==> config.mk <==
export PLATFORM = asap7
export DESIGN_NAME = capture_sequencer
export DESIGN_NICKNAME = d
export VERILOG_FILES = /design/src/rtl/capture_sequencer.sv
export SDC_FILE = /design/constraint.sdc
export NUM_CORES = 1
export LEC_CHECK = 0
export BUFFER_PORTS_ARGS = -buffer_cell BUFx3_ASAP7_75t_R
export CAP_MARGIN = 20
export CELL_PAD_IN_SITES_DETAIL_PLACEMENT = 1
export CELL_PAD_IN_SITES_GLOBAL_PLACEMENT = 1
export CORE_MARGIN = 1.5
export CORE_UTILIZATION = 45
export CORNER = BC
export DETAILED_ROUTE_END_ITERATION = 12
export PLACE_DENSITY = 0.95
export SYNTH_ARGS = -nofsm -noshare
export SYNTH_HDL_FRONTEND = slang
export SYNTH_SLANG_ARGS = --single-unit
==> constraint.sdc <==
# times in ps, capacitances in fF
create_clock -name i_fco -period 940 [get_ports i_fco]
set_input_delay 94 -clock i_fco [delete_from_list [all_inputs] [get_ports i_fco]]
set_output_delay 94 -clock i_fco [all_outputs]
set_load 0.5 [all_outputs]
==> src/rtl/capture_sequencer.sv <==
// capture_sequencer: armed/triggered/done run control for the channel-A ADC capture path.
// Define CAPTURE_SEQ_FORCE_TRIG_EN to add the i_force_trig input.
module capture_sequencer #(
    parameter int unsigned DW       = 14,
    parameter int unsigned SETTLE_W = 16,
    parameter int unsigned LEN_W    = 12
) (
    input  logic             i_fco,
    input  logic             i_rst,
    input  logic             i_arm,
    input  logic             i_abort,
    input  logic             i_dco_locked,
    input  logic             i_fco_locked,
    input  logic [DW-1:0]    i_thresh,
    input  logic [LEN_W-1:0] i_post_len,
    input  logic [DW-1:0]    i_din,
    input  logic             i_din_vld,
    input  logic             i_fifo_full,
`ifdef CAPTURE_SEQ_FORCE_TRIG_EN
    input  logic             i_force_trig,
`endif
    output logic [DW-1:0]    o_dout,
    output logic             o_load,
    output logic             o_busy,
    output logic             o_trig,
    output logic             o_done,
    output logic             o_overflow,
    output logic             o_lock_err,
    output logic [2:0]       o_state
);

    typedef enum logic [2:0] {
        StIdle     = 3'd0,
        StSettle   = 3'd1,
        StWaitTrig = 3'd2,
        StRecord   = 3'd3,
        StDone     = 3'd4
    } state_e;

    localparam logic [DW-1:0] Mid = {1'b1, {(DW-1){1'b0}}};

    state_e              r_state;
    logic [SETTLE_W-1:0] r_settle_cnt;
    logic [LEN_W:0]      r_smp_cnt;
    logic [DW-1:0]       r_dout;
    logic                r_load;
    logic                r_busy;
    logic                r_trig;
    logic                r_done;
    logic                r_overflow;
    logic                r_lock_err;

    logic                w_locked;
    logic [DW-1:0]       w_mag;
    logic [LEN_W:0]      w_target;
    logic [LEN_W:0]      w_cnt_base;
    logic [LEN_W:0]      w_cnt_inc;
    logic [SETTLE_W-1:0] w_settle_nxt;
    logic                w_force_hit;
    logic                w_trig_cond;

`ifdef CAPTURE_SEQ_FORCE_TRIG_EN
    logic                r_force_pend;
    assign w_force_hit = i_force_trig | r_force_pend;
`else
    assign w_force_hit = 1'b0;
`endif

    assign w_locked     = i_dco_locked & i_fco_locked;
    // Offset-binary magnitude about mid-scale.
    assign w_mag        = (i_din >= Mid) ? (i_din - Mid) : (Mid - i_din);
    assign w_trig_cond  = (w_mag >= i_thresh) | w_force_hit;
    assign w_target     = (i_post_len == '0) ? {1'b1, {LEN_W{1'b0}}} : {1'b0, i_post_len};
    // The triggering sample is counted from zero, so it may also complete the record.
    assign w_cnt_base   = (r_state == StRecord) ? r_smp_cnt : '0;
    assign w_cnt_inc    = w_cnt_base + 1'b1;
    assign w_settle_nxt = r_settle_cnt + 1'b1;

    always_ff @(posedge i_fco) begin
        if (i_rst) begin
            r_state      <= StIdle;
            r_settle_cnt <= '0;
            r_smp_cnt    <= '0;
            r_dout       <= '0;
            r_load       <= 1'b0;
            r_busy       <= 1'b0;
            r_trig       <= 1'b0;
            r_done       <= 1'b0;
            r_overflow   <= 1'b0;
            r_lock_err   <= 1'b0;
`ifdef CAPTURE_SEQ_FORCE_TRIG_EN
            r_force_pend <= 1'b0;
`endif
        end else begin
            r_dout <= i_din;
            r_load <= 1'b0;
            r_trig <= 1'b0;
`ifdef CAPTURE_SEQ_FORCE_TRIG_EN
            r_force_pend <= 1'b0;
`endif
            if (i_abort) begin
                r_state <= StIdle;
                r_busy  <= 1'b0;
                r_done  <= 1'b0;
            end else if (r_busy && !w_locked) begin
                r_state    <= StIdle;
                r_busy     <= 1'b0;
                r_lock_err <= 1'b1;
            end else begin
                unique case (r_state)
                    StIdle: begin
                        if (i_arm && w_locked) begin
                            r_state      <= StSettle;
                            r_busy       <= 1'b1;
                            r_settle_cnt <= '0;
                            r_overflow   <= 1'b0;
                            r_lock_err   <= 1'b0;
                        end
                    end
                    StSettle: begin
                        r_settle_cnt <= w_settle_nxt;
                        if (&w_settle_nxt) r_state <= StWaitTrig;
                    end
                    StWaitTrig, StRecord: begin
                        if (i_din_vld && (r_state == StRecord || w_trig_cond)) begin
                            if (r_state == StWaitTrig) r_trig <= 1'b1;
                            r_state <= StRecord;
                            if (i_fifo_full) begin
                                r_overflow <= 1'b1;
                                r_smp_cnt  <= w_cnt_base;
                            end else begin
                                r_load    <= 1'b1;
                                r_smp_cnt <= w_cnt_inc;
                                if (w_cnt_inc >= w_target) begin
                                    r_state <= StDone;
                                    r_busy  <= 1'b0;
                                    r_done  <= 1'b1;
                                end
                            end
                        end
`ifdef CAPTURE_SEQ_FORCE_TRIG_EN
                        else if (r_state == StWaitTrig) begin
                            r_force_pend <= r_force_pend | i_force_trig;
                        end
`endif
                    end
                    StDone: begin
                        if (i_arm) begin
                            r_done     <= 1'b0;
                            r_overflow <= 1'b0;
                            r_lock_err <= 1'b0;
                            if (w_locked) begin
                                r_state <= StWaitTrig;
                                r_busy  <= 1'b1;
                            end else begin
                                r_state <= StIdle;
                            end
                        end
                    end
                    default: begin
                        r_state <= StIdle;
                        r_busy  <= 1'b0;
                        r_done  <= 1'b0;
                    end
                endcase
            end
        end
    end

    assign o_dout     = r_dout;
    assign o_load     = r_load;
    assign o_busy     = r_busy;
    assign o_trig     = r_trig;
    assign o_done     = r_done;
    assign o_overflow = r_overflow;
    assign o_lock_err = r_lock_err;
    assign o_state    = r_state;

endmodule

* Word-level counts from Yosys, hierarchy flattened
Cells that the tools add are included.
** Storage, ports and cells
- Bits in registers :: 52
- Bits of input ports :: 48
** Operators by class
- Bitwise operators :: 7
- Reductions and logical operators :: 23
- Add/subtract/negate cells :: 4
- $lt $le $gt $ge :: 3
- Equal/unequal tests :: 14
- Mux-type cells :: 34
** Operators with widths (count)
- $mux 13 :: 3
- $pmux 16 s2 :: 1
- $mux 3 :: 6
- $add 16x1->16 const B :: 1
- $mux 1 :: 16
- $mux 16 :: 1
- $ne 2x2->1 const B :: 8
- $reduce_and 16->1 :: 1
- $reduce_and 4->1 :: 4
- $ge 14x14->1 :: 1
- $ge 14x14->1 const B :: 1
- $mux 14 :: 1
- $reduce_and 7->1 :: 2
- $sub 14x14->14 const A :: 1
- $sub 14x14->14 const B :: 1
- $add 13x1->13 const B :: 1
- $ge 13x13->1 :: 1
- $logic_not 12->1 :: 1
- $pmux 3 s4 :: 1
- $eq 3x2->1 const B :: 2
- $ne 3x3->1 const B :: 2
- $not 1->1 :: 6
- $pmux 1 s3 :: 2
- $reduce_and 6->1 :: 1
- 15 further kinds :: 20

* Logic depth before layout (Yosys ltp)
Gate-level depths: netlist of run 1.
- Depth after elaboration :: 8
- Mapped depth :: 13
- Mapped depth without buffers :: 11

* Worst setup path after synthesis of run 1
OpenSTA, ideal clock, no wires.
- Path kind :: input to register
- Start :: input i_din[3]
- End :: register r_smp_cnt[1]
- Setup time :: 13.9 ps
- Arrival time :: 366.5 ps
- Setup slack :: 559.6 ps
- Data required time :: 926.1 ps
- Cell stages on the path :: 12
- Cell sequence :: OR4x2 OR4x1 OR5x1 XNOR2x1 AO21x1 OR5x1 AO21x2 AOI21x1 BUFx6f NAND2x2 OR4x1 AOI21x1
** Between the ends
- Word-level cells in the longest chain between the ends :: 6
** RTL lines
- start, declared :: RTL line 16 : input logic [DW-1:0] i_din,
- $sub 14x14->14 / $ge 14x14->1 (equally long branches) :: RTL line 71 : assign w_mag = (i_din >= Mid) ? (i_din - Mid) : (Mid - i_din);
- $mux 14 * :: RTL line 71
- $ge 14x14->1 * :: RTL line 72 : assign w_trig_cond = (w_mag >= i_thresh) | w_force_hit;
- $logic_or 1x1->1 * :: RTL line 125 : if (i_din_vld && (r_state == StRecord || w_trig_cond)) begin
- $logic_and 1x1->1 * :: RTL line 125
- $reduce_and 4->1 (no line) *
- end signal, assigned :: RTL line 130 : r_smp_cnt <= w_cnt_base;
- end signal, assigned :: RTL line 133 : r_smp_cnt <= w_cnt_inc;
- end, declared :: RTL line 44 : logic [LEN_W:0] r_smp_cnt;
Every way passes the cells marked *; elsewhere a longest branch is shown, timed or not.
A chain may end at the register's enable or synchronous reset.

* Worst setup path after layout of run 1
- Start :: register r_state[2] (netlist: o_state[2])
- End :: register r_busy (netlist: o_busy)
** Between the ends
- Word-level cells in the longest chain between the ends :: 6
** RTL lines
- start, declared :: RTL line 42 : state_e r_state;
- start signal, assigned :: RTL line 81 : r_state <= StIdle;
- start signal, assigned :: RTL line 102 : r_state <= StIdle;
- start signal, assigned :: RTL line 106 : r_state <= StIdle;
- $eq 3x2->1 :: RTL line 75, 110, 125
- $mux 13 :: RTL line 75 : assign w_cnt_base = (r_state == StRecord) ? r_smp_cnt : '0;
- $add 13x1->13 :: RTL line 76 : assign w_cnt_inc = w_cnt_base + 1'b1;
- $ge 13x13->1 :: RTL line 134 : if (w_cnt_inc >= w_target) begin
- $ne 2x2->1 (no line)
- $reduce_and 7->1 (no line)
- end signal, assigned :: RTL line 86 : r_busy <= 1'b0;
- end signal, assigned :: RTL line 136 : r_busy <= 1'b0;
- end signal, assigned :: RTL line 154 : r_busy <= 1'b1;
- end, declared :: RTL line 47 : logic r_busy;
Parallel ways exist; a longest one is shown, timed or not.

==> impl_metrics.env, run 1 <==
export IMPL_grt_setup_unrepaired="no"
export IMPL_cts_max_level=2
export IMPL_totalWireLength_mm=1.253
export IMPL_die_h_um=13.88
export IMPL_p_seq_frac=0.474
export IMPL_layout_filler_cells=824
export IMPL_slew_limit_headroom=0.5629
export IMPL_drtIter0Drc=115
export IMPL_critical_register_to_register_path_startpoint="o_state[2]"
export IMPL_worst_setup_path_type="reg2reg"
export IMPL_type_of_the_worst_min_delay_path="reg2reg"
export IMPL_cap_violations=0
export IMPL_startpoint_type="flip-flop"
export IMPL_clock_tree_from_tritoncts="done"
export IMPL_yosys_top_cells_area="DFFHQNx1, AND2x2, XNOR2x2"
export IMPL_setup_tns_ps=0
export IMPL_cts_path_max_buffers=2
export IMPL_p_per_area_nw_per_um2=2923
export IMPL_worst_path_max_fanout=12
export IMPL_drc_errors=0
export IMPL_boundaryPins=71
export IMPL_p_sw_uw=44.84
export IMPL_first_pass_iters=4
export IMPL_cts_root_buffer="BUFx4"
export IMPL_timing_hold_worst_start="o_done"
export IMPL_dp_hpwl_mm=1.022
export IMPL_timing_final_max_slew_violations=0
export IMPL_grt_total_usage=0.07854
export IMPL_layout_cells_most_common_list="BUFx3, DFFHQNx1, INVx1"
export IMPL_critPathCaptureType="flip-flop"
export IMPL_first_global_vias=4184
export IMPL_worst_r2r_path_depth=11
export IMPL_drive_above_1_share=0.4032
export IMPL_finalWorstPathRequiredPeriod_ps=399.4
export IMPL_final_seq_area_um2=15.16
export IMPL_die_area_um2=192.7
export IMPL_final_instance_count_excl_fill=579
export IMPL_placed_cells_incl_taps=571
export IMPL_ys_warnings_count=1
export IMPL_insertion_delay_ps=45
export IMPL_num_antenna_cells=0
export IMPL_finish_net_count=548
export IMPL_setup_violations=0
export IMPL_synth_top_cell_by_area="DFFHQNx1"
export IMPL_first_pass_grt_wire_length_mm=1.998
export IMPL_min_to="o_done"
export IMPL_placed_cell_area_um2=60.49
export IMPL_hold_slack_ps=39.24
export IMPL_comb_power_share=0.208
export IMPL_netlist_area_leader_share=0.2845
export IMPL_post_synth_num_cell_types=40
export IMPL_tritoncts_num_buffers=5
export IMPL_syn_area_um2=53.29
export IMPL_leakagePower_uw=0.04043
export IMPL_timing_hold_worst_path_depth=1
export IMPL_syn2layout_area_growth_pct=15.65
export IMPL_synthCells=436
export IMPL_place_port_buffers=70
export IMPL_clock_fmax_mhz=2504
export IMPL_clock_slew_at_reported_path_ffs_ps=21
export IMPL_cts_setup_buffers=0
export IMPL_mean_instance_size_in_the_synthesized_netlist_um2=0.1222
export IMPL_final_common_cell="BUFx3"
export IMPL_gr_total_overflow=0
export IMPL_initial_utilization=0.4663
export IMPL_ant_nets=0
export IMPL_grt_max_degree=31
export IMPL_post_cts_resize_count=0
export IMPL_detail_route_vias_per_cell=7.264
export IMPL_tightestPinTransition_ps=139.9
export IMPL_post_drt_wl_per_cell_um=2.164
export IMPL_area_of_the_core_um2=114.3
export IMPL_synth_yosys_seq_area_share=0.2845
export IMPL_detailed_route_via_count=4206
export IMPL_finClkSkew_ps=3.584
export IMPL_pwr_share_clk=0.318
export IMPL_worst_ir_drop_vdd_uv=1257
export IMPL_power_switching_share=0.2489
export IMPL_ys_ff_latch=52
export IMPL_gp_congestion=0.5621
export IMPL_numClockSinks=52
export IMPL_run_status="finished, final reports clean"
export IMPL_postLayoutCellArea_um2=61.63
export IMPL_die_w_um=13.88
export IMPL_required_ps=975
export IMPL_multiInputGateArea_um2=34.70
export IMPL_mappedNetlistNets=484
export IMPL_cp_arrival_ps=434
export IMPL_cts_hold_buf=0
export IMPL_reg2reg_setup_slack_ps=541
export IMPL_post_layout_total_power_uw=180.2
export IMPL_internal_power_uw=135.3
export IMPL_hold_violations_final=0
export IMPL_worst_flop_to_flop_path_endpoint="o_busy"
export IMPL_num_rows=39
export IMPL_fin_crit_sh=0.4249
[per-layer routing]
layer / part of all wire / track usage / wire length [um]
M7: 0 / 0 / 0
M6: 0 / 0 / 0
M5: 0.030 / 0.02212 / 38
M4: 0.13 / 0.04024 / 162
M3: 0.48 / 0.1579 / 597
M2: 0.36 / 0.1630 / 454
[power by group through the flow]
stage               registers (uW)  clock network [uW]  logic (uW)
floorplan                     88.3                   0        24.6
global placement              88.7                   0        36.9
detailed placement            88.7                   0        37.5
CTS                           85.4                57.9        37.6
global route                  85.5                60.2        39.1
finish                        85.4                57.3        37.5
[registers in the layout, indices dropped and copies added, names as in the netlist, 3 cells and up]
name and flops:
r_settle_cnt 16, o_dout 14, r_smp_cnt 13, o_state 3
[cell families (layout without fill, tap and decap cells)]
logic type | count (synthesis) | count (layout) | share of synthesized area
compound gates | 105 | 105 | 0.2317
simple gates | 179 | 179 | 0.3133
xor+xnor | 31 | 31 | 0.09384
flops | 52 | 52 | 0.2845
buf+inv | 64 | 129 | 0.06430
fa+ha+maj | 5 | 5 | 0.01231
[stage by stage]
stage               setup WS, ps  utilization
floorplan                  559.6            -
global placement           525.2       0.5293
detailed placement         518.1       0.5293
CTS                        545.1       0.5392
global route               530.2       0.5392
finish                     540.6       0.5392
[critical path: stages, from the launching register on]
cell,delay (ps)
DFFHQNx1,73
INVx1,42
OR3x1,45
OR4x1,45
OR3x1,31
XOR2x2,24
NAND2x1,13
XNOR2x2,27
AO211x2,19
AO221x1,26
OR4x1,29
AOI221x1,12
[synth_stat cells]
library cell / instances
BUFx2: 8
XNOR2x2: 20
BUFx6f: 3
NAND3x1: 3
AOI221x1: 1
DFFHQNx1: 52
NAND2x2: 1
XNOR2x1: 2
AOI21x1: 15
BUFx3: 2
AOI211x1: 2
OA22x2: 4
OAI22x1: 10
AO22x1: 2
OR5x1: 8
AND4x2: 1
OAI21x1: 9
INVx1: 51
XOR2x2: 9
OA211x2: 6
AND2x4: 2
OR3x1: 33
AND3x1: 12
OA21x2: 16
NAND2x1: 25
OA31x2: 1
AO21x1: 27
AO21x2: 2
AND4x1: 4
MAJx2: 5
OR4x1: 18
AO211x2: 1
OR3x2: 2
AO222x2: 1
AO221x1: 7
NOR2x1: 17
OR4x2: 1
OR2x2: 15
AOI22x1: 1
AND2x2: 37
[final cells by class]
cell class,instances,share of cell area
multi-input cells,320,0.5630
flip-flops and latches,52,0.2460
repair buffers,70,0.09936
well taps,78,0.03691
inverters,51,0.03620
clock buffers,8,0.01845
[worst max-delay path by stage]
stage | startpoint | end | slack (ps) | depth (start not counted)
after detailed placement | i_din[2] | r_smp_cnt[1] | 518 | 12
after floorplan | i_din[3] | r_smp_cnt[1] | 560 | 12
after global routing | o_state[2] | o_busy | 530 | 11
final | o_state[2] | o_busy | 541 | 11
after CTS | o_state[2] | o_busy | 545 | 11
after global placement | i_din[2] | r_smp_cnt[1] | 525 | 12
Note: power is estimated with default switching activity, not from simulation.
==> run 2: changes to the inputs <==
CORE_UTILIZATION = 40   (was 45)
PLACE_DENSITY = 0.9   (was 0.95)
clock period = 360 ps   (was 940 ps; I/O delays follow)
==> run 2 against run 1 <==
Utilization down 6.0 points. Wire length up 4.4%. Power rose to 2.6 times the previous value. Critical path depth unchanged. Cell count up 2.9%. Register-to-register slack worse by 510 ps. Sequential cell count unchanged. Clock-buffer cell count down 2. Global-route usage down 0.25 points. Critical endpoint unchanged. Largest cell class unchanged. Highest routed layer unchanged.
==> impl_metrics.env, run 2 (synthesis gave the netlist of run 1 again) <==
export IMPL_cp_num_buf_inv=0
export IMPL_cap_violations=0
export IMPL_finalWorstPathRequiredPeriod_ps=332.6
export IMPL_post_place_ws_ps=25.89
export IMPL_numClockSinks=52
export IMPL_grt_setup_unrepaired="no"
export IMPL_slew_limit_headroom=0.7562
export IMPL_drc_errors=0
export IMPL_detailed_route_via_count=4226
export IMPL_worst_setup_path_type="reg2reg"
export IMPL_first_pass_iters=3
export IMPL_worstPathCellList="OR3x1, OR3x1, OR4x1, OR3x1, XOR2x2, NAND2x1, XNOR2x2, AO211x2, AO221x1, OR4x1, AOI221x1"
export IMPL_num_rows=42
export IMPL_num_antenna_cells=0
export IMPL_cts_path_max_buffers=2
export IMPL_type_of_the_worst_min_delay_path="in2reg"
export IMPL_initial_utilization=0.4086
export IMPL_fin_crit_sh=0.9239
export IMPL_worst_path_max_fanout=6
export IMPL_ant_nets=0
export IMPL_die_w_um=14.54
export IMPL_detail_route_vias_per_cell=7.091
export IMPL_cp_common_cell="OR3x1"
export IMPL_final_common_cell="BUFx3"
export IMPL_gp_congestion=0.5631
export IMPL_critPathCaptureType="flip-flop"
export IMPL_insertion_delay_ps=46
export IMPL_crit_family="simple AND/OR/NAND/NOR gates"
export IMPL_grt_max_degree=27
export IMPL_first_global_vias=4161
export IMPL_boundaryPins=71
export IMPL_layout_cells_most_common_list="BUFx3, DFFHQNx1, INVx1"
export IMPL_tightestPinTransition_ps=78.02
export IMPL_cts_setup_buffers=0
export IMPL_required_ps=395
export IMPL_clock_slew_at_reported_path_ffs_ps=24
export IMPL_timing_final_max_slew_violations=0
export IMPL_drtIter0Drc=66
export IMPL_run_status="finished, final reports clean"
export IMPL_tritoncts_num_buffers=5
export IMPL_layout_filler_cells=895
export IMPL_clock_fmax_mhz=3006
export IMPL_p_per_area_nw_per_um2=7365
export IMPL_totalWireLength_mm=1.308
export IMPL_setup_violations=0
export IMPL_die_h_um=14.54
export IMPL_post_drt_wl_per_cell_um=2.195
export IMPL_setup_ws_ps=27.38
export IMPL_first_pass_grt_wire_length_mm=2.094
export IMPL_area_of_the_core_um2=130.4
export IMPL_cts_root_buffer="BUFx4"
export IMPL_setup_tns_ps=0
export IMPL_finClkSkew_ps=3.636
export IMPL_worst_ir_drop_vdd_uv=2217
export IMPL_place_port_buffers=70
export IMPL_clock_tree_from_tritoncts="done"
export IMPL_gr_total_overflow=0
export IMPL_largest_register_ff_count=16
export IMPL_dp_hpwl_mm=1.048
export IMPL_cts_max_level=2
export IMPL_registers_top_by_ff_count="r_settle_cnt"
export IMPL_grt_total_usage=0.07609
export IMPL_hold_violations_final=0
export IMPL_leakagePower_uw=0.04155
export IMPL_finish_net_count=559
export IMPL_syn2layout_area_growth_pct=17.40
export IMPL_startpoint_type="flip-flop"
export IMPL_cp_arrival_ps=368
export IMPL_slowest_stage="DFFHQNx1"
export IMPL_critPathMaxStageDelay_ps=49
export IMPL_die_area_um2=211.5
export IMPL_drive_above_1_share=0.4160
==> run 2: changes by cell type in the layout (fill, tap and decap cells not counted), sizes merged <==
cell / delta
INV: +2
BUF: +9
==> run 2: area by class of cell <==
type	instances	area, um2	share of cell area
Multi-Input combinational cell	320	34.70	0.5546
Sequential cell	52	15.16	0.2424
Clock buffer	6	0.7436	0.01189
Inverter	51	2.231	0.03566
Tap cell	84	2.449	0.03915
Timing Repair Buffer	81	7.057	0.1128
Clock inverter	2	0.2187	0.003496
==> run 2: worst register-to-register path, stage by stage (launching register included) <==
cell	delay, ps
DFFHQNx1	49
OR3x1	30
OR3x1	35
OR4x1	32
OR3x1	28
XOR2x2	24
NAND2x1	13
XNOR2x2	27
AO211x2	18
AO221x1	27
OR4x1	30
AOI221x1	12
==> run 2: final timing paths <==
check / startpoint / end / slack (ps) / cells past startpoint
min reg2reg: o_done / o_done / 41 / 1
min: i_din[2] / o_dout[2] / 2 / 2
max reg2reg: r_smp_cnt[2] / o_busy / 27 / 11
max: r_smp_cnt[2] / o_busy / 27 / 11
==> run 2: power breakdown <==
part / switching (uW) / internal (uW) / total (uW)
logic: 46.7 / 53.7 / 101
clock network: 80.6 / 57.6 / 138
registers: 2.03 / 220 / 222
==> run 2: timing repair <==
action                                 4_1_cts  5_1_grt
hold buffers                                 0        2
gates resized for setup                      0        0
endpoints found under the hold margin        0        2
==> run 2: layer usage <==
metal	global-route usage	vias to the layer above	wire length [um]
M1	-	1669	-
M6	0	0	0
M4	0.03683	29	161
M2	0.1607	2288	480
M5	0.01901	0	32
M7	0	-	0
M3	0.1530	240	633
==> run 2: through the flow <==
step / area, um2 / std cells / util / hold slack [ps] / total power, uW
2_1_floorplan: 53.29 / 436 / - / 37.27 / 294.9
3_3_place_gp: 61.45 / 586 / 0.4712 / 38.61 / 329.2
3_5_place_dp: 61.45 / 586 / 0.4712 / 40.36 / 330.7
4_1_cts: 62.42 / 594 / 0.4785 / 0.4952 / 461.7
5_1_grt: 62.56 / 596 / 0.4797 / 0.4933 / 472.8
6_report: 62.56 / 596 / 0.4797 / 2.171 / 460.7
==> run 3: changes to the inputs <==
BUFFER_PORTS_ARGS = unset   (was -buffer_cell BUFx3_ASAP7_75t_R)
CORE_UTILIZATION = 45   (was 40)
DONT_BUFFER_PORTS = 1   (was unset)
PLACE_DENSITY = 0.88   (was 0.9)
clock period = 423 ps   (was 360 ps; I/O delays follow)
==> run 3 against run 2 <==
Clock power fell by 8%. Global-route usage rose by 0.12 points. Design area fell by 9.0%. Largest power group unchanged. Die area fell by 8.9%. Critical path depth did not move. Via count fell by 5.8%.
==> impl_metrics.env, run 3 (synthesis gave the netlist of run 1 again) <==
export IMPL_ant_nets=0
export IMPL_drc_errors=0
export IMPL_worst_r2r_path_depth=11
export IMPL_cp_arrival_ps=393
export IMPL_critical_register_to_register_path_startpoint="o_state[1]"
export IMPL_m3_wirelength_um=571
export IMPL_reg2reg_setup_slack_ps=62
export IMPL_timing_hold_worst_start="i_din[2]"
export IMPL_setup_tns_ps=0
export IMPL_worst_setup_path_type="reg2reg"
export IMPL_finish_net_count=498
export IMPL_num_antenna_cells=0
export IMPL_totalWireLength_mm=1.235
export IMPL_drive_above_1_share=0.3370
export IMPL_cts_path_max_buffers=2
export IMPL_worst_ir_drop_vdd_uv=2718
export IMPL_post_drt_wl_per_cell_um=2.335
export IMPL_final_common_cell="DFFHQNx1"
export IMPL_num_rows=39
export IMPL_grt_total_usage=0.07724
export IMPL_first_pass_grt_wire_length_mm=1.948
export IMPL_critPathCaptureType="flip-flop"
export IMPL_clock_fmax_mhz=2771
export IMPL_insertion_delay_ps=45
export IMPL_first_global_vias=3891
export IMPL_cts_max_level=2
export IMPL_type_of_the_worst_min_delay_path="in2reg"
export IMPL_m4RoutedLength_um=191
export IMPL_layout_cells_most_common_list="DFFHQNx1, INVx1, AND2x2"
export IMPL_grt_setup_unrepaired="no"
export IMPL_timing_final_max_slew_violations=0
export IMPL_area_of_the_core_um2=114.3
export IMPL_finalWorstPathRequiredPeriod_ps=360.9
export IMPL_required_ps=455
export IMPL_initial_utilization=0.4663
export IMPL_place_port_buffers=0
export IMPL_final_instance_count_excl_fill=529
export IMPL_tightestPinTransition_ps=141.4
export IMPL_first_pass_iters=4
export IMPL_die_w_um=13.88
export IMPL_boundaryPins=71
export IMPL_gr_total_overflow=0
export IMPL_finClkSkew_ps=3.917
export IMPL_min_to="o_dout[2]"
export IMPL_hold_violations_final=0
export IMPL_detailed_route_via_count=3979
export IMPL_startpoint_type="flip-flop"
export IMPL_hold_slack_ps=7.156
export IMPL_slew_limit_headroom=0.5582
export IMPL_fin_crit_sh=0.8532
export IMPL_placed_cells_incl_taps=503
export IMPL_dp_hpwl_um=956
export IMPL_largest_register_ff_count=16
export IMPL_cts_root_buffer="BUFx4"
export IMPL_clock_tree_from_tritoncts="done"
export IMPL_clock_slew_at_reported_path_ffs_ps=23
export IMPL_registers_top_by_ff_count="r_settle_cnt"
export IMPL_layout_filler_cells=792
export IMPL_setup_ws_ps=62.12
export IMPL_setup_violations=0
export IMPL_post_place_ws_ps=65.07
export IMPL_worst_flop_to_flop_path_endpoint="o_busy"
export IMPL_drtIter0Drc=90
export IMPL_die_h_um=13.88
export IMPL_tritoncts_num_buffers=5
export IMPL_leakagePower_uw=0.03655
export IMPL_post_cts_resize_count=0
export IMPL_timing_hold_worst_path_depth=2
export IMPL_numClockSinks=52
export IMPL_syn2layout_area_growth_pct=6.867
export IMPL_m2_length_um=434
export IMPL_die_area_um2=192.7
export IMPL_cap_violations=0
export IMPL_grt_max_degree=31
export IMPL_p_per_area_nw_per_um2=6646
export IMPL_worst_path_max_fanout=6
export IMPL_gp_congestion=0.5593
export IMPL_detail_route_vias_per_cell=7.522
export IMPL_run_status="finished, final reports clean"
run 3: cell count changes in the layout (fill, tap and decap cells not counted):
cell / delta
BUFx12: +1
BUFx3: -77
INVx6: -1
BUFx2: +16
INVx5: -1
BUFx4f: +1
run 3: repair_timing:
action | CTS | global route
setup buffers | 0 | 0
endpoints found under the hold margin | 26 | 1
hold buffers | 17 | 1
run 3: how the worst max path moves through the flow:
stage                     from           end  slack (ps)  depth (start not counted)
detailed placement    i_din[3]  r_smp_cnt[1]          65                         11
finish              o_state[1]        o_busy          62                         11
global placement      i_din[3]  r_smp_cnt[1]          69                         11
floorplan           o_state[1]        o_busy          85                         11
CTS                 o_state[1]        o_busy          64                         11
global route        o_state[1]        o_busy          52                         11
run 3: per-layer routing:
| layer | track usage | part of all wire |
|---|---|---|
| M2 | 0.1543 | 0.35 |
| M3 | 0.1551 | 0.46 |
| M4 | 0.04919 | 0.15 |
| M5 | 0.01899 | 0.030 |
| M6 | 0 | 0 |
| M7 | 0 | 0 |
run 3: power breakdown:
part	switching, uW	internal (uW)	total [uW]
registers	1.92	187	189
clock network	61.0	66.1	127
logic	29.5	32.8	62.3
total	92.3	286	379
run 3: per-stage QoR:
| stage | cell area, um2 | power (uW) | utilization |
|---|---|---|---|
| final | 56.95 | 378.5 | 0.4983 |
| after global routing | 56.95 | 387.8 | 0.4983 |
| after CTS | 56.88 | 379.5 | 0.4976 |
| after detailed placement | 54.54 | 253.7 | 0.4772 |
| after global placement | 54.54 | 252.8 | 0.4772 |
| after floorplan | 53.29 | 251.0 | - |
run 3: area by class of cell:
| type | count | area, um2 | share of cell area |
|---|---|---|---|
| Multi-Input combinational cell | 320 | 34.70 | 0.6093 |
| Sequential cell | 52 | 15.16 | 0.2663 |
| Tap cell | 78 | 2.274 | 0.03994 |
| Inverter | 51 | 2.231 | 0.03917 |
| Timing Repair Buffer | 20 | 1.487 | 0.02611 |
| Clock buffer | 8 | 1.094 | 0.01920 |
run 3: critical path: stages, from the launching register on:
cell and delay (ps):
DFFHQNx1 55, OR2x2 29, OR5x1 41, OR4x1 43
OR3x1 31, XOR2x2 23, NAND2x1 13, XNOR2x2 27
AO211x2 18, AO221x1 26, OR4x1 29, AOI221x1 12
